Note: the PDK is modified. The flow below ran on ASAP7 with modified .lib files, in which the cells' delays, pin capacitances and power were randomly rescaled. The results are therefore not those of the original ASAP7. The other PDK files (.lef, .gds, wire RC) are unchanged.

File: src/rtl/if_stage.sv
// if_stage: instruction-fetch stage with PC, imem req/ack port, redirect handling and IF/ID register
//
// Optional feature macro: IF_MISALIGN_TRAP_EN
//   defined   : a misaligned redirect target sends the PC to TRAP_PC and pulses if_misalign
//   undefined : redirect targets are forced word aligned, if_misalign stays 0
//
// Ports
//   clk         in   rising-edge clock
//   reset       in   asynchronous active-low reset
//   stall       in   hazard stall, freezes PC, IF/ID and the skid word
//   pc_src      in   00 seq, 01 branch, 10 jump, 11 jump-register
//   branch      in   branch target from ID
//   offset28    in   jump offset from ID, already shifted left by 2
//   jr_target   in   forwarded rs value for jr
//   imem_req    out  fetch request (registered)
//   imem_addr   out  fetch address (the PC)
//   imem_rdata  in   instruction word, valid with imem_ack
//   imem_ack    in   one-cycle completion of the current request
//   pc_4_out    out  IF/ID: fetched instruction address + 4
//   ins_out     out  IF/ID: instruction word
//   ins_valid   out  IF/ID: 1 real instruction, 0 bubble
//   if_misalign out  one-cycle pulse on a misaligned redirect target
module if_stage #(
    parameter logic [31:0] RESET_PC = 32'h0000_0000,
    parameter logic [31:0] NOP_INS  = 32'h0000_0000,
    parameter logic [31:0] TRAP_PC  = 32'h0000_0080
) (
    input  logic        clk,
    input  logic        reset,
    input  logic        stall,
    input  logic [1:0]  pc_src,
    input  logic [31:0] branch,
    input  logic [27:0] offset28,
    input  logic [31:0] jr_target,
    output logic        imem_req,
    output logic [31:0] imem_addr,
    input  logic [31:0] imem_rdata,
    input  logic        imem_ack,
    output logic [31:0] pc_4_out,
    output logic [31:0] ins_out,
    output logic        ins_valid,
    output logic        if_misalign
);
    typedef enum logic [1:0] {IDLE, FETCH, DRAIN, HELD} state_t;

    state_t      r_state;
    logic [31:0] r_pc;
    logic [31:0] r_pend_pc;
    logic [31:0] r_skid;
    logic        r_req;
    logic [31:0] r_pc_4;
    logic [31:0] r_ins;
    logic        r_valid;
    logic        r_misalign;

    logic [31:0] w_pc_4;
    logic        w_redir;
    logic [31:0] w_raw;
    logic        w_bad;
    logic [31:0] w_target;

    always_comb begin
        w_pc_4  = r_pc + 32'd4;
        w_redir = (pc_src != 2'b00) && !stall;
        w_raw   = pc_src == 2'b01 ? branch :
                  pc_src == 2'b10 ? {r_pc_4[31:28], offset28} : jr_target;
`ifdef IF_MISALIGN_TRAP_EN
        w_bad   = w_raw[1:0] != 2'b00;
`else
        w_bad   = 1'b0;
`endif
        // w_bad only rises with the trap feature; otherwise the low bits are simply cleared
        w_target = w_bad ? TRAP_PC : (w_raw & ~32'd3);
    end

    always_ff @(posedge clk or negedge reset) begin
        if (!reset) begin
            r_state    <= IDLE;
            r_pc       <= RESET_PC;
            r_pend_pc  <= RESET_PC;
            r_skid     <= NOP_INS;
            r_req      <= 1'b0;
            r_pc_4     <= 32'd0;
            r_ins      <= NOP_INS;
            r_valid    <= 1'b0;
            r_misalign <= 1'b0;
        end else begin
            r_misalign <= w_bad && w_redir && (r_state != IDLE);
            case (r_state)
                IDLE: begin
                    r_req   <= 1'b1;
                    r_state <= FETCH;
                end
                FETCH: begin
                    if (imem_ack) begin
                        if (w_redir) begin
                            // returned word is on the wrong path
                            r_ins   <= NOP_INS;
                            r_valid <= 1'b0;
                            r_pc    <= w_target;
                        end else if (stall) begin
                            // park the word until the stall lifts; no new request meanwhile
                            r_skid  <= imem_rdata;
                            r_req   <= 1'b0;
                            r_state <= HELD;
                        end else begin
                            r_pc_4  <= w_pc_4;
                            r_ins   <= imem_rdata;
                            r_valid <= 1'b1;
                            r_pc    <= w_pc_4;
                        end
                    end else begin
                        // request cannot be abandoned: remember target and wait it out
                        if (w_redir) begin
                            r_pend_pc <= w_target;
                            r_state   <= DRAIN;
                        end
                        if (!stall) begin
                            r_ins   <= NOP_INS;
                            r_valid <= 1'b0;
                        end
                    end
                end
                DRAIN: begin
                    if (!stall) begin
                        r_ins   <= NOP_INS;
                        r_valid <= 1'b0;
                    end
                    if (imem_ack) begin
                        r_pc    <= w_redir ? w_target : r_pend_pc;
                        r_state <= FETCH;
                    end else if (w_redir) begin
                        r_pend_pc <= w_target;
                    end
                end
                HELD: begin
                    if (!stall) begin
                        r_req   <= 1'b1;
                        r_state <= FETCH;
                        if (w_redir) begin
                            r_ins   <= NOP_INS;
                            r_valid <= 1'b0;
                            r_pc    <= w_target;
                        end else begin
                            r_pc_4  <= w_pc_4;
                            r_ins   <= r_skid;
                            r_valid <= 1'b1;
                            r_pc    <= w_pc_4;
                        end
                    end
                end
                default: r_state <= IDLE;
            endcase
        end
    end

    assign imem_req    = r_req;
    assign imem_addr   = r_pc;
    assign pc_4_out    = r_pc_4;
    assign ins_out     = r_ins;
    assign ins_valid   = r_valid;
    assign if_misalign = r_misalign;
endmodule

File: config.mk
export PLATFORM = asap7
export DESIGN_NAME = if_stage
export DESIGN_NICKNAME = d
export VERILOG_FILES = /design/src/rtl/if_stage.sv
export SDC_FILE = /design/constraint.sdc
export NUM_CORES = 1
export LEC_CHECK = 0
export BUFFER_PORTS_ARGS = -buffer_cell BUFx2_ASAP7_75t_R
export CAP_MARGIN = 25
export CORE_MARGIN = 0.5
export CORE_UTILIZATION = 51
export CORNER = TC
export DETAILED_ROUTE_END_ITERATION = 8
export GPL_TIMING_DRIVEN = 0
export PLACE_DENSITY = 0.79
export SLEW_MARGIN = 25
export SYNTH_ARGS = -nofsm -noshare
export SYNTH_HDL_FRONTEND = slang
export SYNTH_SLANG_ARGS = --single-unit
export TC_NLDM_LIB_FILES = /design/modified/asap7sc7p5t_AO_RVT_TT_nldm_211120.lib /design/modified/asap7sc7p5t_INVBUF_RVT_TT_nldm_220122.lib /design/modified/asap7sc7p5t_OA_RVT_TT_nldm_211120.lib /design/modified/asap7sc7p5t_SIMPLE_RVT_TT_nldm_211120.lib /design/modified/asap7sc7p5t_SEQ_RVT_TT_nldm_220123.lib
File: constraint.sdc
# times in ps, capacitances in fF
create_clock -name clk -period 184 [get_ports clk]
set_clock_uncertainty 20 [all_clocks]
set_input_delay 36.8 -clock clk [delete_from_list [all_inputs] [get_ports clk]]
set_output_delay 36.8 -clock clk [all_outputs]
set_load 1 [all_outputs]
File: asap7_excerpts/config.mk
# From asap7/config.mk (excerpt)
# The design's config.mk overrides what is set with ?=.
export DONT_USE_CELLS          = *x1p*_ASAP7* *xp*_ASAP7*
export DONT_USE_CELLS          += SDF* ICG*
export PLACE_DENSITY ?= 0.60
export MIN_ROUTING_LAYER       ?= M2
export MIN_CLK_ROUTING_LAYER   ?= M4
export MAX_ROUTING_LAYER       ?= M7
File: asap7_excerpts/tech.lef
# From asap7/lef/asap7_tech_1x_201209.lef (excerpt)
LAYER M1
  TYPE ROUTING ;
  DIRECTION VERTICAL ;
  PITCH 0.036 ;
  WIDTH 0.018 ;
END M1
LAYER M2
  TYPE ROUTING ;
  DIRECTION HORIZONTAL ;
  WIDTH 0.018 ;
  PITCH 0.045 0.036 ;
END M2
LAYER M3
  TYPE ROUTING ;
  DIRECTION VERTICAL ;
  PITCH 0.036 ;
  WIDTH 0.018 ;
END M3
LAYER M4
  TYPE ROUTING ;
  DIRECTION HORIZONTAL ;
  PITCH 0.048 ;
  WIDTH 0.024 ;
END M4
LAYER M5
  TYPE ROUTING ;
  DIRECTION VERTICAL ;
  PITCH 0.048 ;
  WIDTH 0.024 ;
END M5
LAYER M6
  TYPE ROUTING ;
  DIRECTION HORIZONTAL ;
  PITCH 0.064 ;
  WIDTH 0.032 ;
END M6
LAYER M7
  TYPE ROUTING ;
  DIRECTION VERTICAL ;
  PITCH 0.064 ;
  WIDTH 0.032 ;
  TYPE ROUTING ;
  DIRECTION VERTICAL ;
END M7
# From asap7/lef/asap7sc7p5t_28_R_1x_220121a.lef (excerpt)
SITE asap7sc7p5t
  CLASS CORE ;
  SIZE 0.054 BY 0.270 ;
END asap7sc7p5t
File: asap7_excerpts/setRC.tcl
# From asap7/setRC.tcl (excerpt)
# Resistance in kohm and capacitance in fF, per um of wire. Final timing uses extracted values instead.
set_layer_rc -layer M2 -resistance 4.62311E-02 -capacitance 1.84542E-01
set_layer_rc -layer M3 -resistance 3.63251E-02 -capacitance 1.53955E-01
set_layer_rc -layer M4 -resistance 2.03083E-02 -capacitance 1.89434E-01
set_layer_rc -layer M5 -resistance 1.93005E-02 -capacitance 1.71593E-01
set_layer_rc -layer M6 -resistance 1.18619E-02 -capacitance 1.76146E-01
set_layer_rc -layer M7 -resistance 1.25311E-02 -capacitance 1.47030E-01
set_wire_rc -signal -resistance 3.23151E-02 -capacitance 1.73323E-01
set_wire_rc -clock -resistance 5.13971E-02 -capacitance 1.44549E-01
File: asap7_excerpts/modified/cells.lib
/* Modified .lib (not the original ASAP7 values) */
/* Excerpt of the modified library that the flow read. It holds, for a selection of cell families,
   the type with the most total area after synthesis (run 1). Some cells of the worst setup path
   after synthesis (run 1) are included. Some of that path's arcs have their delay table, with only
   the index points near the path's slews and loads. Of an arc's conditions, only those that set its
   delay on the path are kept. The other tables are samples, cut to their first index points. All
   files have the units and conditions of the first. Everything else is left out. */
/* /design/modified/asap7sc7p5t_AO_RVT_TT_nldm_211120.lib (modified) */
library (asap7sc7p5t_AO_RVT_TT_nldm_211120) {
  delay_model : table_lookup;
  capacitive_load_unit (1,ff);
  leakage_power_unit : "1pW";
  time_unit : "1ps";
  voltage_unit : "1V";
  nom_voltage : 0.7;
  lu_table_template (delay_template_7x7_x1) {
    variable_1 : input_net_transition;
    variable_2 : total_output_net_capacitance;
  }
  power_lut_template (power_template_7x7_x1) {
    variable_1 : input_transition_time;
    variable_2 : total_output_net_capacitance;
  }
  cell (AO21x1_ASAP7_75t_R) {
    area : 0.08748;
    leakage_power () {
      value : 110.413;
    }
    pin (Y) {
      direction : output;
      function : "(A1 * A2) + (B)";
      internal_power () {
        related_pin : "B";
        when : "(!A1 * !A2)";
        rise_power (power_template_7x7_x1) {
          index_1 ("5, 10");
          index_2 ("0.72, 1.44");
          values ( \
            "0.057611, 0.0599218", \
            "0.0552398, 0.0574201" \
          );
        }
      }
    }
    pin (A1) {
      direction : input;
      capacitance : 0.567145;
    }
    pin (A2) {
      direction : input;
      capacitance : 0.58142;
    }
    pin (B) {
      direction : input;
      capacitance : 0.582152;
    }
  }
  cell (AOI22x1_ASAP7_75t_R) {
    area : 0.1458;
    pin (Y) {
      direction : output;
      function : "(!A1 * !B1) + (!A1 * !B2) + (!A2 * !B1) + (!A2 * !B2)";
      timing () {
        related_pin : "B1";
        timing_sense : negative_unate;
        timing_type : combinational;
        when : "(!A1 * !A2 * B2)";
        cell_fall (delay_template_7x7_x1) {
          index_1 ("20, 40");
          index_2 ("0.72, 1.44");
          values ( \
            "6.2865, 7.42395", \
            "7.88325, 9.24485" \
          );
        }
      }
    }
    pin (A1) {
      direction : input;
      capacitance : 1.09268;
    }
    pin (A2) {
      direction : input;
      capacitance : 1.22958;
    }
    pin (B1) {
      direction : input;
      capacitance : 0.997004;
    }
    pin (B2) {
      direction : input;
      capacitance : 1.14378;
    }
  }
}
/* /design/modified/asap7sc7p5t_INVBUF_RVT_TT_nldm_220122.lib (modified) */
library (asap7sc7p5t_INVBUF_RVT_TT_nldm_211120) {
  lu_table_template (delay_template_7x7_x1) {
    variable_1 : input_net_transition;
    variable_2 : total_output_net_capacitance;
  }
  cell (BUFx2_ASAP7_75t_R) {
    area : 0.0729;
    leakage_power () {
      value : 100.955;
    }
    pin (Y) {
      direction : output;
      function : "A";
    }
    pin (A) {
      direction : input;
      capacitance : 0.566336;
    }
  }
  cell (BUFx3_ASAP7_75t_R) {
    area : 0.08748;
    pin (Y) {
      direction : output;
      function : "A";
      timing () {
        related_pin : "A";
        timing_sense : positive_unate;
        timing_type : combinational;
        cell_fall (delay_template_7x7_x1) {
          index_1 ("5, 10, 20");
          index_2 ("2.88, 5.76, 11.52");
          values ( \
            "16.2254, 19.4578, 25.1768", \
            "17.6871, 20.9183, 26.6567", \
            "20.8433, 24.0566, 29.6494" \
          );
        }
      }
    }
    pin (A) {
      direction : input;
      capacitance : 0.667365;
    }
  }
  cell (INVx1_ASAP7_75t_R) {
    area : 0.04374;
    leakage_power () {
      value : 47.0661;
    }
    pin (Y) {
      direction : output;
      function : "!A";
      timing () {
        related_pin : "A";
        timing_sense : negative_unate;
        timing_type : combinational;
        cell_rise (delay_template_7x7_x1) {
          index_1 ("5, 10");
          index_2 ("0.72, 1.44, 2.88");
          values ( \
            "3.59172, 5.11745, 8.09926", \
            "4.52367, 6.04027, 9.00271" \
          );
        }
      }
    }
    pin (A) {
      direction : input;
      capacitance : 0.471145;
    }
  }
}
/* /design/modified/asap7sc7p5t_OA_RVT_TT_nldm_211120.lib (modified) */
library (asap7sc7p5t_OA_RVT_TT_nldm_211120) {
  lu_table_template (delay_template_7x7_x1) {
    variable_1 : input_net_transition;
    variable_2 : total_output_net_capacitance;
  }
  power_lut_template (power_template_7x7_x1) {
    variable_1 : input_transition_time;
    variable_2 : total_output_net_capacitance;
  }
  cell (OAI22x1_ASAP7_75t_R) {
    area : 0.1458;
    leakage_power () {
      value : 95.0098;
    }
    pin (Y) {
      direction : output;
      function : "(!A1 * !A2) + (!B1 * !B2)";
      timing () {
        related_pin : "B1";
        timing_sense : negative_unate;
        timing_type : combinational;
        when : "(A1 * A2 * !B2)";
        cell_rise (delay_template_7x7_x1) {
          index_1 ("5, 10");
          index_2 ("0.72, 1.44, 2.88");
          values ( \
            "8.99759, 11.0978, 15.2601", \
            "9.98822, 12.0939, 16.2779" \
          );
        }
      }
      internal_power () {
        related_pin : "B2";
        when : "(!A1 * A2 * !B1)";
        rise_power (power_template_7x7_x1) {
          index_1 ("5, 10");
          index_2 ("0.72, 1.44");
          values ( \
            "0.260358, 0.260927", \
            "0.256237, 0.256336" \
          );
        }
      }
    }
    pin (A1) {
      direction : input;
      capacitance : 0.845513;
    }
    pin (A2) {
      direction : input;
      capacitance : 0.954478;
    }
    pin (B1) {
      direction : input;
      capacitance : 0.773211;
    }
    pin (B2) {
      direction : input;
      capacitance : 0.886214;
    }
  }
}
/* /design/modified/asap7sc7p5t_SIMPLE_RVT_TT_nldm_211120.lib (modified) */
library (asap7sc7p5t_SIMPLE_RVT_TT_nldm_211120) {
  lu_table_template (delay_template_7x7_x1) {
    variable_1 : input_net_transition;
    variable_2 : total_output_net_capacitance;
  }
  cell (AND2x2_ASAP7_75t_R) {
    area : 0.08748;
    leakage_power () {
      value : 112.34;
    }
    pin (Y) {
      direction : output;
      function : "(A * B)";
    }
    pin (A) {
      direction : input;
      capacitance : 0.521992;
    }
    pin (B) {
      direction : input;
      capacitance : 0.568428;
    }
  }
  cell (AND3x1_ASAP7_75t_R) {
    area : 0.08748;
    pin (Y) {
      direction : output;
      function : "(A * B * C)";
      timing () {
        related_pin : "C";
        timing_sense : positive_unate;
        timing_type : combinational;
        cell_rise (delay_template_7x7_x1) {
          index_1 ("10, 20, 40, 80");
          index_2 ("0.72, 1.44, 2.88");
          values ( \
            "16.9991, 19.6187, 24.1415", \
            "18.2251, 20.8378, 25.3497", \
            "20.2564, 22.9333, 27.5129", \
            "23.3675, 26.1005, 30.7653" \
          );
        }
      }
    }
    pin (A) {
      direction : input;
      capacitance : 0.636935;
    }
    pin (B) {
      direction : input;
      capacitance : 0.597256;
    }
    pin (C) {
      direction : input;
      capacitance : 0.596473;
    }
  }
  cell (NAND2x1_ASAP7_75t_R) {
    area : 0.08748;
    leakage_power () {
      value : 60.2154;
    }
    pin (Y) {
      direction : output;
      function : "(!A) + (!B)";
    }
    pin (A) {
      direction : input;
      capacitance : 1.0793;
    }
    pin (B) {
      direction : input;
      capacitance : 1.07946;
    }
  }
  cell (NAND2x2_ASAP7_75t_R) {
    area : 0.1458;
    pin (Y) {
      direction : output;
      function : "(!A) + (!B)";
      timing () {
        related_pin : "B";
        timing_sense : negative_unate;
        timing_type : combinational;
        cell_rise (delay_template_7x7_x1) {
          index_1 ("5, 10, 20");
          index_2 ("2.88, 5.76, 11.52");
          values ( \
            "10.241, 15.4716, 25.6441", \
            "11.7442, 16.9157, 27.1212", \
            "14.889, 20.0652, 30.2263" \
          );
        }
      }
    }
    pin (A) {
      direction : input;
      capacitance : 2.09503;
    }
    pin (B) {
      direction : input;
      capacitance : 2.22308;
    }
  }
  cell (NOR2x1_ASAP7_75t_R) {
    area : 0.08748;
    leakage_power () {
      value : 60.7265;
    }
    pin (Y) {
      direction : output;
      function : "(!A * !B)";
      timing () {
        related_pin : "A";
        timing_sense : negative_unate;
        timing_type : combinational;
        cell_rise (delay_template_7x7_x1) {
          index_1 ("5, 10, 20");
          index_2 ("0.72, 1.44, 2.88");
          values ( \
            "9.21118, 11.9957, 17.4812", \
            "10.7035, 13.51, 19.024", \
            "13.0728, 16.1957, 21.7393" \
          );
        }
      }
    }
    pin (A) {
      direction : input;
      capacitance : 0.941278;
    }
    pin (B) {
      direction : input;
      capacitance : 0.956149;
    }
  }
  cell (OR2x2_ASAP7_75t_R) {
    area : 0.08748;
    pin (Y) {
      direction : output;
      function : "(A) + (B)";
      timing () {
        related_pin : "A";
        timing_sense : positive_unate;
        timing_type : combinational;
        cell_fall (delay_template_7x7_x1) {
          index_1 ("10, 20");
          index_2 ("1.44, 2.88");
          values ( \
            "15.5399, 17.6967", \
            "17.1797, 19.3378" \
          );
        }
      }
    }
    pin (A) {
      direction : input;
      capacitance : 0.385105;
    }
    pin (B) {
      direction : input;
      capacitance : 0.395781;
    }
  }
  cell (OR3x1_ASAP7_75t_R) {
    area : 0.08748;
    leakage_power () {
      value : 56.3083;
    }
    pin (Y) {
      direction : output;
      function : "(A) + (B) + (C)";
    }
    pin (A) {
      direction : input;
      capacitance : 0.449547;
    }
    pin (B) {
      direction : input;
      capacitance : 0.420327;
    }
    pin (C) {
      direction : input;
      capacitance : 0.420544;
    }
  }
  cell (TIEHIx1_ASAP7_75t_R) {
    area : 0.04374;
    leakage_power () {
      value : 0.613783;
    }
    pin (H) {
      direction : output;
      function : "1";
    }
  }
  cell (XNOR2x2_ASAP7_75t_R) {
    area : 0.16038;
    leakage_power () {
      value : 122.999;
    }
    pin (Y) {
      direction : output;
      function : "(A * B) + (!A * !B)";
      timing () {
        related_pin : "A";
        timing_sense : positive_unate;
        timing_type : combinational;
        when : "B";
        cell_rise (delay_template_7x7_x1) {
          index_1 ("5, 10, 20");
          index_2 ("1.44, 2.88");
          values ( \
            "20.3331, 23.7646", \
            "21.4052, 24.8363", \
            "23.4927, 26.9123" \
          );
        }
      }
    }
    pin (A) {
      direction : input;
      capacitance : 0.748944;
    }
    pin (B) {
      direction : input;
      capacitance : 0.724068;
    }
  }
}
/* /design/modified/asap7sc7p5t_SEQ_RVT_TT_nldm_220123.lib (modified) */
library (asap7sc7p5t_SEQ_RVT_TT_nldm_220123) {
  lu_table_template (delay_template_7x7) {
    variable_1 : input_net_transition;
    variable_2 : total_output_net_capacitance;
  }
  power_lut_template (passive_power_template_7x1) {
    variable_1 : input_transition_time;
  }
  cell (DFFASRHQNx1_ASAP7_75t_R) {
    area : 0.37908;
    leakage_power () {
      value : 236.615;
    }
    pin (QN) {
      direction : output;
      function : "IQN";
      timing () {
        related_pin : "CLK";
        timing_sense : non_unate;
        timing_type : rising_edge;
        cell_rise (delay_template_7x7) {
          index_1 ("5, 10, 20");
          index_2 ("0.72, 1.44, 2.88");
          values ( \
            "27.6944, 30.4952, 35.1009", \
            "28.6258, 31.4256, 36.0344", \
            "30.4377, 33.2469, 37.8507" \
          );
        }
      }
    }
    pin (CLK) {
      direction : input;
      capacitance : 0.45827;
      internal_power () {
        when : "(!D * !RESETN * !SETN * !QN)";
        rise_power (passive_power_template_7x1) {
          index_1 ("5, 10, 20");
          values ( \
            "0.18691, 0.184876, 0.18146" \
          );
        }
      }
    }
    pin (D) {
      direction : input;
      capacitance : 0.556062;
    }
    pin (RESETN) {
      direction : input;
      capacitance : 0.732392;
    }
    pin (SETN) {
      direction : input;
      capacitance : 1.06866;
    }
    ff (IQN,IQNN) {
      clear : "!SETN";
      clocked_on : "CLK";
      next_state : "!D";
      preset : "!RESETN";
    }
  }
}
# results with the modified .lib
Use of the excerpt's cells after synthesis (run 1)
{"cell_type": "DFFASRHQNx1", "count": 164, "total_area_um2": 62.169}
{"cell_type": "OAI22x1", "count": 51, "total_area_um2": 7.436}
{"cell_type": "AO21x1", "count": 82, "total_area_um2": 7.173}
{"cell_type": "AOI22x1", "count": 49, "total_area_um2": 7.144}
{"cell_type": "INVx1", "count": 163, "total_area_um2": 7.130}
{"cell_type": "AND2x2", "count": 52, "total_area_um2": 4.549}
{"cell_type": "BUFx2", "count": 57, "total_area_um2": 4.155}
{"cell_type": "NOR2x1", "count": 42, "total_area_um2": 3.674}
{"cell_type": "NAND2x1", "count": 40, "total_area_um2": 3.499}
{"cell_type": "OR3x1", "count": 35, "total_area_um2": 3.062}
{"cell_type": "OR2x2", "count": 16, "total_area_um2": 1.400}
{"cell_type": "XNOR2x2", "count": 8, "total_area_um2": 1.283}
{"cell_type": "AND3x1", "count": 12, "total_area_um2": 1.050}
{"cell_type": "BUFx3", "count": 10, "total_area_um2": 0.875}
{"cell_type": "NAND2x2", "count": 1, "total_area_um2": 0.146}
{"cell_type": "TIEHIx1", "count": 1, "total_area_um2": 0.044}
{"cell_type": "other types (26)", "count": 198, "total_area_um2": 24.363}
{"cell_type": "total", "count": 981, "total_area_um2": 139.152}

Slew, load and delay along the worst setup path after synthesis (run 1)
OpenSTA, ideal clock, no wires.
{"block": "synth_path_start", "path_kind": "input to register", "port_arrival_ps": 36.8}
{"cell_type": "BUFx3", "arc": "A to Y", "edge_in_out": "fall to fall", "input_transition_ps": 0.0, "fanout": 10, "output_load_fF": 4.23, "arc_delay_ps": 16.3, "out_arrival_ps": 53.1}
{"cell_type": "OR2x2", "arc": "A to Y", "edge_in_out": "fall to fall", "input_transition_ps": 12.2, "fanout": 1, "output_load_fF": 1.28, "arc_delay_ps": 15.7, "out_arrival_ps": 68.7}
{"cell_type": "BUFx6f", "arc": "A to Y", "edge_in_out": "fall to fall", "input_transition_ps": 6.7, "fanout": 5, "output_load_fF": 5.73, "arc_delay_ps": 16.1, "out_arrival_ps": 84.8}
{"cell_type": "NAND2x2", "arc": "B to Y", "edge_in_out": "fall to rise", "input_transition_ps": 9.6, "fanout": 6, "output_load_fF": 4.16, "arc_delay_ps": 13.9, "out_arrival_ps": 98.8}
{"cell_type": "AND3x1", "arc": "C to Y", "edge_in_out": "rise to rise", "input_transition_ps": 24.7, "fanout": 1, "output_load_fF": 0.67, "arc_delay_ps": 18.5, "out_arrival_ps": 117.3}
{"cell_type": "BUFx3", "arc": "A to Y", "edge_in_out": "rise to rise", "input_transition_ps": 8.9, "fanout": 5, "output_load_fF": 5.19, "arc_delay_ps": 19.3, "out_arrival_ps": 136.6}
{"cell_type": "BUFx4f", "arc": "A to Y", "edge_in_out": "rise to rise", "input_transition_ps": 16.7, "fanout": 10, "output_load_fF": 9.97, "arc_delay_ps": 24.1, "out_arrival_ps": 160.7}
{"cell_type": "AOI22x1", "arc": "B1 to Y", "edge_in_out": "rise to fall", "input_transition_ps": 22.2, "fanout": 1, "output_load_fF": 0.77, "arc_delay_ps": 6.5, "out_arrival_ps": 167.3}
{"cell_type": "OAI22x1", "arc": "B1 to Y", "edge_in_out": "fall to rise", "input_transition_ps": 7.9, "fanout": 1, "output_load_fF": 0.56, "arc_delay_ps": 9.1, "out_arrival_ps": 176.4}
{"block": "synth_path_end", "arrival_time_ps": 176.4, "required_time_ps": 150.4, "setup_slack_ps": -26.0}

# results with the modified .lib
==> results of run 1 <==
what timing repair did:
item                                   4_1_cts  5_1_grt
resized for setup                          182      137
endpoints found under the hold margin      202       31
hold buffers                               228       23
pin swaps                                   24       55
gates cloned                                 3        7
setup endpoints to repair                  214      240
setup buffers                               99       62
cell families (layout without fill, tap and decap cells):
kind of cell    after synthesis  in the layout  share of synthesized area, %
compound gates              331            331                          28.9
buf+inv                     242            907                          9.85
simple gates                229            229                          15.0
flops                       164            164                          44.7
xor+xnor                     13             13                          1.53
other cells                   2            165                        0.0629
worst max-delay path by stage:
| stage | start | to | slack [ps] |
|---|---|---|---|
| 2_1_floorplan | imem_addr[3]$_DFFE_PN0P_ | imem_addr[19]$_DFFE_PN0P_ | -20 |
| 3_3_place_gp | reset | ins_out[23]$_DFFE_PN0P_ | -147 |
| 3_5_place_dp | pc_src[1] | imem_addr[23]$_DFFE_PN0P_ | -39 |
| 4_1_cts | imem_addr[4]$_DFFE_PN0P_ | imem_addr[26]$_DFFE_PN0P_ | -24 |
| 5_1_grt | imem_addr[4]$_DFFE_PN0P_ | imem_addr[8]$_DFFE_PN0P_ | -30 |
| 6_report | imem_addr[4]$_DFFE_PN0P_ | imem_addr[26]$_DFFE_PN0P_ | -29 |
metrics by stage:
stage	hold slack [ps]	TNS, ps	util [%]
after floorplan	5.37	-616	-
after global placement	9.23	-25502	61.8
after detailed placement	9.53	-4186	62.1
after CTS	0.239	-835	75.4
after global routing	-1.16	-1952	79.7
final	1.37	-1291	79.7
cell usage in the layout (no fill, tap or decap), drive strengths merged, types with 4 or more instances in the layout:
| cell | n |
|---|---|
| OAI21 | 23 |
| AO221 | 14 |
| XNOR2 | 11 |
| OR4 | 20 |
| OA21 | 18 |
| DFFASRHQN | 164 |
| AOI22 | 49 |
| AO32 | 14 |
| OR2 | 16 |
| OR3 | 35 |
| NAND2 | 41 |
| AND4 | 4 |
| OAI22 | 51 |
| NOR2 | 42 |
| CKINVDC | 8 |
| AO22 | 18 |
| AND2 | 52 |
| BUF | 728 |
| AO21 | 82 |
| AND3 | 12 |
| INV | 171 |
| AOI21 | 20 |
| TIEHI | 164 |
| OA211 | 29 |
flip-flops by register name, indices dropped and copies added, names as in the netlist:
| register | cells |
|---|---|
| r_pend_pc | 32 |
| ins_valid | 1 |
| r_state | 2 |
| imem_addr | 32 |
| r_skid | 32 |
| ins_out | 32 |
| imem_req | 1 |
| pc_4_out | 32 |
power groups by stage:
stage | clock network [W] | logic [W] | registers, W
after global routing | 0.000727 | 0.00215 | 0.00128
after CTS | 0.000694 | 0.00179 | 0.00124
after global placement | 0 | 0.00138 | 0.00128
after floorplan | 0 | 0.00104 | 0.00124
after detailed placement | 0 | 0.00140 | 0.00128
final | 0.000696 | 0.00208 | 0.00126
per-layer routing:
layer / global-route usage, % / part of all wire [%]
M5: 3.43 / 3.5
M3: 32.3 / 51
M2: 36.2 / 30
M6: 0 / 0.023
M4: 5.02 / 15
M7: 0 / 0
layout make-up:
type,count,area (µm²),area share [%]
Multi-Input combinational cell,573,64.4,29.8
Sequential cell,164,62.2,28.8
Clock inverter,15,3.16,1.46
Tap cell,122,3.56,1.65
Inverter,164,7.92,3.66
Timing Repair Buffer,642,55.0,25.5
Clock buffer,17,3.37,1.56
Buffer,69,9.33,4.32
Tie cell,165,7.22,3.34
critical path, stage by stage, from the launching register on:
cell and delay [ps]:
DFFASRHQNx1 39, OR4x1 28, BUFx6f 18, OR3x2 27, OR4x1 29, OA211x2 29, AO22x2 13
==> flow_summary.yaml, run 1 <==
placement:
  port-buffer-count: 219
  pre_cts_slack_ps: -39.1
  dp_cells: 1487
  gp_congestion: 0.613
  postPlaceCellArea_um2: 169
  dp_hpwl_um: 2550
synth:
  syn_area_per_cell_um2: 0.142
  yosys.cell_types.count: 42
  ys.flop_type: "DFFASRHQNx1"
  synth_area_leader_cell: "DFFASRHQNx1"
  yosysMostFrequentCell: "DFFASRHQNx1"
  async_flop_share_pct: 100
  yosysWarnings: 1
  synth_cells: 981
  synth_area_um2: 139
  synth_common_cells: "DFFASRHQNx1 (164), INVx1 (163), AO21x1 (82)"
  synth.top_cell.area_share_pct: 44.7
  ys_seq_area_share_pct: 44.7
  synthTopCellsByArea: "DFFASRHQNx1 (45%), OAI22x1 (5.3%), AO21x1 (5.2%)"
  ys_ff_latch: 164
run:
  drv_cap: 0
route:
  vias_per_cell: 7.09
  wl_m3_um: 2210
  dr.pass1.iters: 4
  drt_iter0_drc: 428
  dr_wl_m4_um: 667
  drtAntennaViolNets: 0
  via_count: 13700
  post_drt_wl_per_cell_um: 2.24
  drt_wl_total_um: 4320
  post-route-drc-count: 0
  m2Wirelength_um: 1290
layout:
  antenna_cells: 0
  area_delta_synth_final_pct: 55.4
  n_fill_cell: 1049
  layout-drive-gt1-share_pct: 52.2
  fin_nets: 1926
  final_cell_count_no_fill: 1931
  fin_area_um2: 216
pwr:
  powerDensity_nw_per_um2: 18700
  total_power_w: 0.00403
  p_int_w: 0.00225
  switchingPower_w: 0.00179
  leakagePower_nw: 133
  seqPwrFrac_pct: 31.3
  power_frac_clock_pct: 17.3
  vdd_drop_max_mv: 13.6
  swShare_pct: 44.3
  pwr-share-comb_pct: 51.5
die:
  rows: 61
  io_pins: 229
  start_util_pct: 51.3
  die_area_um2: 307
  dieWidth_um: 17.5
  coreArea_um2: 271
  die_y_um: 17.5
clocking:
  insertion_delay_ps: 76
  clock_path_buffers: 2
  cts_tree: "built"
  clkTransAtPathRegs_ps: 15
  cts_num_sinks: 164
  ctsRootBufferMaster: "BUFx4"
  numCtsBuffers: 17
  htreeDepth: 4
sta:
  tightest_slew_ps: 211
  slew_headroom_pct: 33.9
  post-route-min-period_ps: 213
  rsz0062_at_grt: "true"
  hold_viol: 0
  post-route-period-util_pct: 116
  fmax_mhz: 4690
  setup_ws_ps: -29.1
  maxSlewViolCount: 0
  setup_viol: 145
global_routing:
  grt_max_degree: 61
  grt_pass1_vias: 12000
  grt_pass1_wl_um: 6120
  globalRoute.totalOverflow: 0
  track_usage_pct: 15.7
outcome:
  status: "finished with violations"
  failed_checks: "negative setup slack"
min_path:
  holdCritPathClass: "input port to flop"
  hp-start: "branch[17]"
  min_to: "r_pend_pc[17]$_DFFE_PN0P_"
  hold_path_depth: 6
worst_setup_path:
  start_kind: "flop"
  cp_max_fo: 5
  r2r-end: "imem_addr[26]$_DFFE_PN0P_"
  cp-end-kind: "flop"
  r2r_slack_ps: -29
  crit_required_ps: 233
  path_class: "flop to flop"
  rr_startpoint: "imem_addr[4]$_DFFE_PN0P_"
  arrival_ps: 262
  rr_worst_depth: 6
Power figures use the tool's default switching activity.
==> run 2, diff against run 1 <==
==> constraint.sdc (replaced) <==
# times in ps, capacitances in fF
create_clock -name clk -period 184 [get_ports clk]
set_clock_uncertainty 20 [all_clocks]
set_input_delay 36.8 -clock clk [delete_from_list [all_inputs] [get_ports clk]]
set_output_delay 36.8 -clock clk [all_outputs]
set_load 5 [all_outputs]
# results with the modified .lib
==> run 2 against run 1 <==
The run still ends with negative setup slack unresolved. Critical path depth unchanged. Non-clock buffer count shrank 7. Clock-buffer cell count did not move. Global-route usage up 0.87 points. Critical path type unchanged. First-iteration DRC count down 23%. Combinational power increased by 23%. Sequential power about the same.
==> flow_summary.yaml, run 2 (synthesis results as in run 1) <==
worst_setup_path:
  start_kind: "flop"
  crit_required_ps: 232
  worstPathCellList: "OR4x1 -> BUFx6f -> OR3x2 -> OR4x1 -> OA211x2 -> AO22x2"
  path_class: "flop to flop"
  cp_slowest_cell: "DFFASRHQNx1"
  cp-end-kind: "flop"
  cpMostUsedCell: "OR4x1"
  cp_top_family: "simple AND/OR/NAND/NOR gates"
  arrival_ps: 264
  crit_path_max_incr_delay_ps: 39
  path_buf_inv: 1
  cp_max_fo: 5
sta:
  fmax_mhz: 4630
  hold_ws_ps: 0.630
  slew_headroom_pct: 66.0
  maxSlewViolCount: 0
  setup_tns_ps: -1492
  hold_viol: 0
  setup_viol: 147
  rsz0062_at_grt: "true"
  tightest_slew_ps: 109
  post-route-min-period_ps: 216
  post-route-period-util_pct: 117
  setup_ws_ps: -31.9
die:
  dieWidth_um: 17.5
  die_area_um2: 307
  rows: 61
  die_y_um: 17.5
  io_pins: 229
  coreArea_um2: 271
  start_util_pct: 51.3
layout:
  area_delta_synth_final_pct: 57.5
  fin_nets: 1920
  n_fill_cell: 969
  fin_area_um2: 219
  final_cell_count_no_fill: 1925
  layout-drive-gt1-share_pct: 53.8
  seqCellArea_um2: 62.2
  final_cell_mix: "BUFx2 (383), DFFASRHQNx1 (164), TIEHIx1 (164)"
  antenna_cells: 0
  mostFrequentLayoutCell: "BUFx2"
  multi_input_area_um2: 64.4
clocking:
  htreeDepth: 4
  cts_num_sinks: 164
  insertion_delay_ps: 76
  cts_tree: "built"
  clkTransAtPathRegs_ps: 15
  numCtsBuffers: 17
  ctsRootBufferMaster: "BUFx4"
  clock_path_buffers: 2
placement:
  dp_hpwl_um: 2580
  dp_cells: 1488
  gp_congestion: 0.625
  port-buffer-count: 219
  postPlaceCellArea_um2: 169
route:
  vias_per_cell: 7.17
  drtAntennaViolNets: 0
  via_count: 13800
  dr.pass1.iters: 5
  drt_wl_total_um: 4420
  post-route-drc-count: 0
  drt_iter0_drc: 330
  post_drt_wl_per_cell_um: 2.30
global_routing:
  track_usage_pct: 16.5
  grt_pass1_vias: 12400
  grt_pass1_wl_um: 6400
  grt_max_degree: 54
  globalRoute.totalOverflow: 0
run:
  drv_cap: 0
outcome:
  failed_checks: "negative setup slack"
  status: "finished with violations"
pwr:
  vdd_drop_max_mv: 15.2
  leakagePower_nw: 138
  powerDensity_nw_per_um2: 20600
  total_power_w: 0.00451
min_path:
  holdCritPathClass: "input port to flop"
[run 2: changes by cell type in the layout (fill, tap and decap cells not counted), sizes merged]
cell,before,now
NAND2,41,42
CKINVDC,8,7
BUF,728,721
INV,171,172
[run 2: routing by layer]
metal / GRT usage (%) / routed length, µm / part of all wire [%]
M4: 4.48 / 686 / 16
M7: 0 / 9 / 0.20
M5: 3.71 / 141 / 3.2
M3: 35.3 / 2270 / 51
M6: 0 / 2 / 0.045
M2: 37.3 / 1310 / 30
[run 2: worst paths after layout]
check                           cells past startpoint                       from                         to  slack, ps
min in group asynchronous                           5                      reset   pc_4_out[25]$_DFFE_PN0P_          9
max in group asynchronous                           6                      reset     r_skid[26]$_DFFE_PN0P_         60
worst min-delay path                                7              jr_target[10]  r_pend_pc[10]$_DFFE_PN0P_        0.6
worst max-delay path                                6   imem_addr[2]$_DFFE_PN0P_  imem_addr[26]$_DFFE_PN0P_        -32
worst min register to register                      1  r_pend_pc[14]$_DFFE_PN0P_  r_pend_pc[14]$_DFFE_PN0P_          9
worst max register to register                      6   imem_addr[2]$_DFFE_PN0P_  imem_addr[26]$_DFFE_PN0P_        -32
[run 2: layout make-up]
cell class                      count  area share [%]
Inverter                          164            3.85
Multi-Input combinational cell    574            29.4
Buffer                             69            3.99
Timing Repair Buffer              635            26.6
Tie cell                          165            3.29
Tap cell                          122            1.62
Sequential cell                   164            28.4
Clock buffer                       17            1.54
Clock inverter                     15            1.34
[run 2: worst min-delay path: cells and delay by family]
family	cells	cell delay (ps)
buf+inv	2	26
compound gates	3	19
simple gates	2	22
[run 2: stage by stage]
step | worst slack (ps) | util, %
floorplan | -19.9 | -
global placement | -138 | 61.8
detailed placement | -41.4 | 62.3
CTS | -25.4 | 78.3
global route | -32.0 | 80.8
finish | -31.9 | 80.8
[run 2: timing repair]
item | 4_1_cts | 5_1_grt
resized for setup | 329 | 60
endpoints found under the setup margin | 236 | 221
endpoints found under the hold margin | 256 | 14
hold buffers | 226 | 11
setup buffers | 122 | 46
cloned | 4 | 5
pin swaps | 34 | 46
[run 2: where the power goes]
part	total (W)	switching, W	internal, W
sequential	0.00127	0.000249	0.00102
combinational	0.00255	0.00148	0.00107
clock	0.000695	0.000446	0.000248
==> run 3, diff against run 2 <==
--- a/config.mk
+++ b/config.mk
@@ -7,7 +7,7 @@
 export LEC_CHECK = 0
 export BUFFER_PORTS_ARGS = -buffer_cell BUFx2_ASAP7_75t_R
 export CAP_MARGIN = 25
-export CORE_MARGIN = 0.5
+export CORE_MARGIN = 1.2
 export CORE_UTILIZATION = 51
 export CORNER = TC
 export DETAILED_ROUTE_END_ITERATION = 8
# results with the modified .lib
==> run 3 against run 2 <==
The run still ends with negative setup slack unresolved. Clock-buffer cell count unchanged. Largest power group unchanged. Clock power increased by 8.2%. Setup slack improved by 1.8 ps. Highest routed layer is now M5. Via count increased by 1.8%. Total power increased by 1.6%. Design area increased by 1.4%. Non-clock buffer count increased by 25. Hold slack improved by 0.16 ps. Combinational power about the same.
==> flow_summary.yaml, run 3 (synthesis results as in run 1) <==
placement:
  postPlaceCellArea_um2: 169
  pre_cts_slack_ps: -42.4
  dp_hpwl_um: 2750
  port-buffer-count: 219
  gp_congestion: 0.597
  dp_cells: 1485
clocking:
  numCtsBuffers: 17
  htreeDepth: 4
  insertion_delay_ps: 76
  clock_path_buffers: 2
  cts_num_sinks: 164
  ctsRootBufferMaster: "BUFx4"
  clkTransAtPathRegs_ps: 18
  cts_tree: "built"
layout:
  final_cell_count_no_fill: 1948
  mostFrequentLayoutCell: "BUFx2"
  final_cell_mix: "BUFx2 (403), BUFx3 (167), DFFASRHQNx1 (164), TIEHIx1 (164), BUFx6f (140)"
  fin_area_um2: 222
  area_delta_synth_final_pct: 59.7
  antenna_cells: 0
  layout-drive-gt1-share_pct: 54.4
  fin_nets: 1945
worst_setup_path:
  path_class: "flop to flop"
  arrival_ps: 258
  cp-end-kind: "flop"
  cp_max_fo: 8
  start_kind: "flop"
  crit_required_ps: 228
global_routing:
  grt_max_degree: 59
  track_usage_pct: 14.8
  grt_pass1_vias: 12600
  globalRoute.totalOverflow: 0
  grt_pass1_wl_um: 6810
sta:
  post-route-min-period_ps: 214
  hold_viol: 0
  rsz0062_at_grt: "true"
  fmax_mhz: 4670
  setup_ws_ps: -30.1
  maxSlewViolCount: 0
  slew_headroom_pct: 35.6
  tightest_slew_ps: 206
  post-route-period-util_pct: 116
  setup_viol: 157
route:
  dr.pass1.iters: 4
  drtAntennaViolNets: 0
  vias_per_cell: 7.21
  drt_wl_total_um: 4780
  post_drt_wl_per_cell_um: 2.45
  via_count: 14000
  post-route-drc-count: 0
  drt_iter0_drc: 378
pwr:
  swShare_pct: 48.8
  p_int_w: 0.00234
  seqPwrFrac_pct: 27.8
  leakagePower_nw: 141
  power_frac_clock_pct: 16.4
  powerDensity_nw_per_um2: 20600
  pwr-share-comb_pct: 55.8
  vdd_drop_max_mv: 16.3
  switchingPower_w: 0.00224
die:
  rows: 60
  coreArea_um2: 267
  io_pins: 229
  dieWidth_um: 18.9
  die_y_um: 18.9
  die_area_um2: 358
  start_util_pct: 52.2
outcome:
  status: "finished with violations"
  failed_checks: "negative setup slack"
run:
  drv_cap: 0
min_path:
  holdCritPathClass: "input port to flop"
==> run 3: cell types whose count changed in the layout (fill, tap and decap cells not counted), moves of 3 or more <==
cell,before,now
BUFx2,383,403
BUFx3,162,167
BUFx6f,143,140
CKINVDCx6p67,1,4
INVx2,79,74
NAND2x1,36,33
NAND2x2,6,9
==> run 3: critical path, cell delays in order (launching register included) <==
cell,delay (ps)
DFFASRHQNx1,38
OR4x1,28
BUFx6f,18
BUFx3,17
BUFx6f,14
XNOR2x2,28
AO21x1,9
OA22x2,15
BUFx3,13
==> run 3: layout make-up <==
cell class                 count  area (µm²)
multi-input combinational    574        64.5
sequential                   164        62.2
timing repair buffer         660        59.6
fill                         913        44.6
buffer                        69        9.13
inverter                     164        8.44
tie                          165        7.22
clock inverter                15        4.32
tap                          120        3.50
clock buffer                  17        3.37
==> run 3: through the flow <==
| stage | TNS, ps | util (%) | total power, W | hold WS, ps |
|---|---|---|---|---|
| after floorplan | -618 | - | 0.00261 | 5.37 |
| after global placement | -24945 | 62.8 | 0.00301 | 8.98 |
| after detailed placement | -4006 | 63.2 | 0.00304 | 9.51 |
| after CTS | -1226 | 80.6 | 0.00434 | 0.0376 |
| after global routing | -2138 | 83.3 | 0.00472 | -0.152 |
| final | -1509 | 83.3 | 0.00458 | 0.791 |
==> run 3: path summary, 6_finish.rpt <==
check | startpoint | endpoint | slack (ps) | depth (start not counted)
min in group asynchronous | reset | ins_out[24]$_DFFE_PN0P_ | 8 | 5
max | imem_addr[2]$_DFFE_PN0P_ | imem_addr[6]$_DFFE_PN0P_ | -30 | 8
min reg2reg | r_pend_pc[16]$_DFFE_PN0P_ | r_pend_pc[16]$_DFFE_PN0P_ | 9 | 1
min | branch[7] | r_pend_pc[7]$_DFFE_PN0P_ | 0.8 | 7
max reg2reg | imem_addr[2]$_DFFE_PN0P_ | imem_addr[6]$_DFFE_PN0P_ | -30 | 8
max in group asynchronous | reset | pc_4_out[31]$_DFFE_PN0P_ | 47 | 5
==> run 3: layer usage <==
layer | track usage (%) | vias up | routed length (µm)
M5 | 5.01 | 0 | 270
M4 | 4.33 | 237 | 754
M3 | 31.8 | 1590 | 2430
M2 | 31.4 | 7341 | 1320
M1 | - | 4876 | -
M7 | 0 | - | 0
M6 | 0 | 0 | 0
==> run 3: power groups by stage <==
stage	Clock [W]	Combinational, W	Sequential, W
5_1_grt	0.000780	0.00265	0.00129
2_1_floorplan	0	0.00137	0.00124
4_1_cts	0.000746	0.00235	0.00125
3_3_place_gp	0	0.00173	0.00128
3_5_place_dp	0	0.00176	0.00128
6_report	0.000752	0.00256	0.00127
==> run 3: what timing repair did <==
action,4_1_cts,5_1_grt
setup buffers,107,59
gates resized for setup,345,59
endpoints found under the hold margin,186,6
hold buffers,263,5
pin swaps,20,75
endpoints found under the setup margin,236,213
cloned,3,7
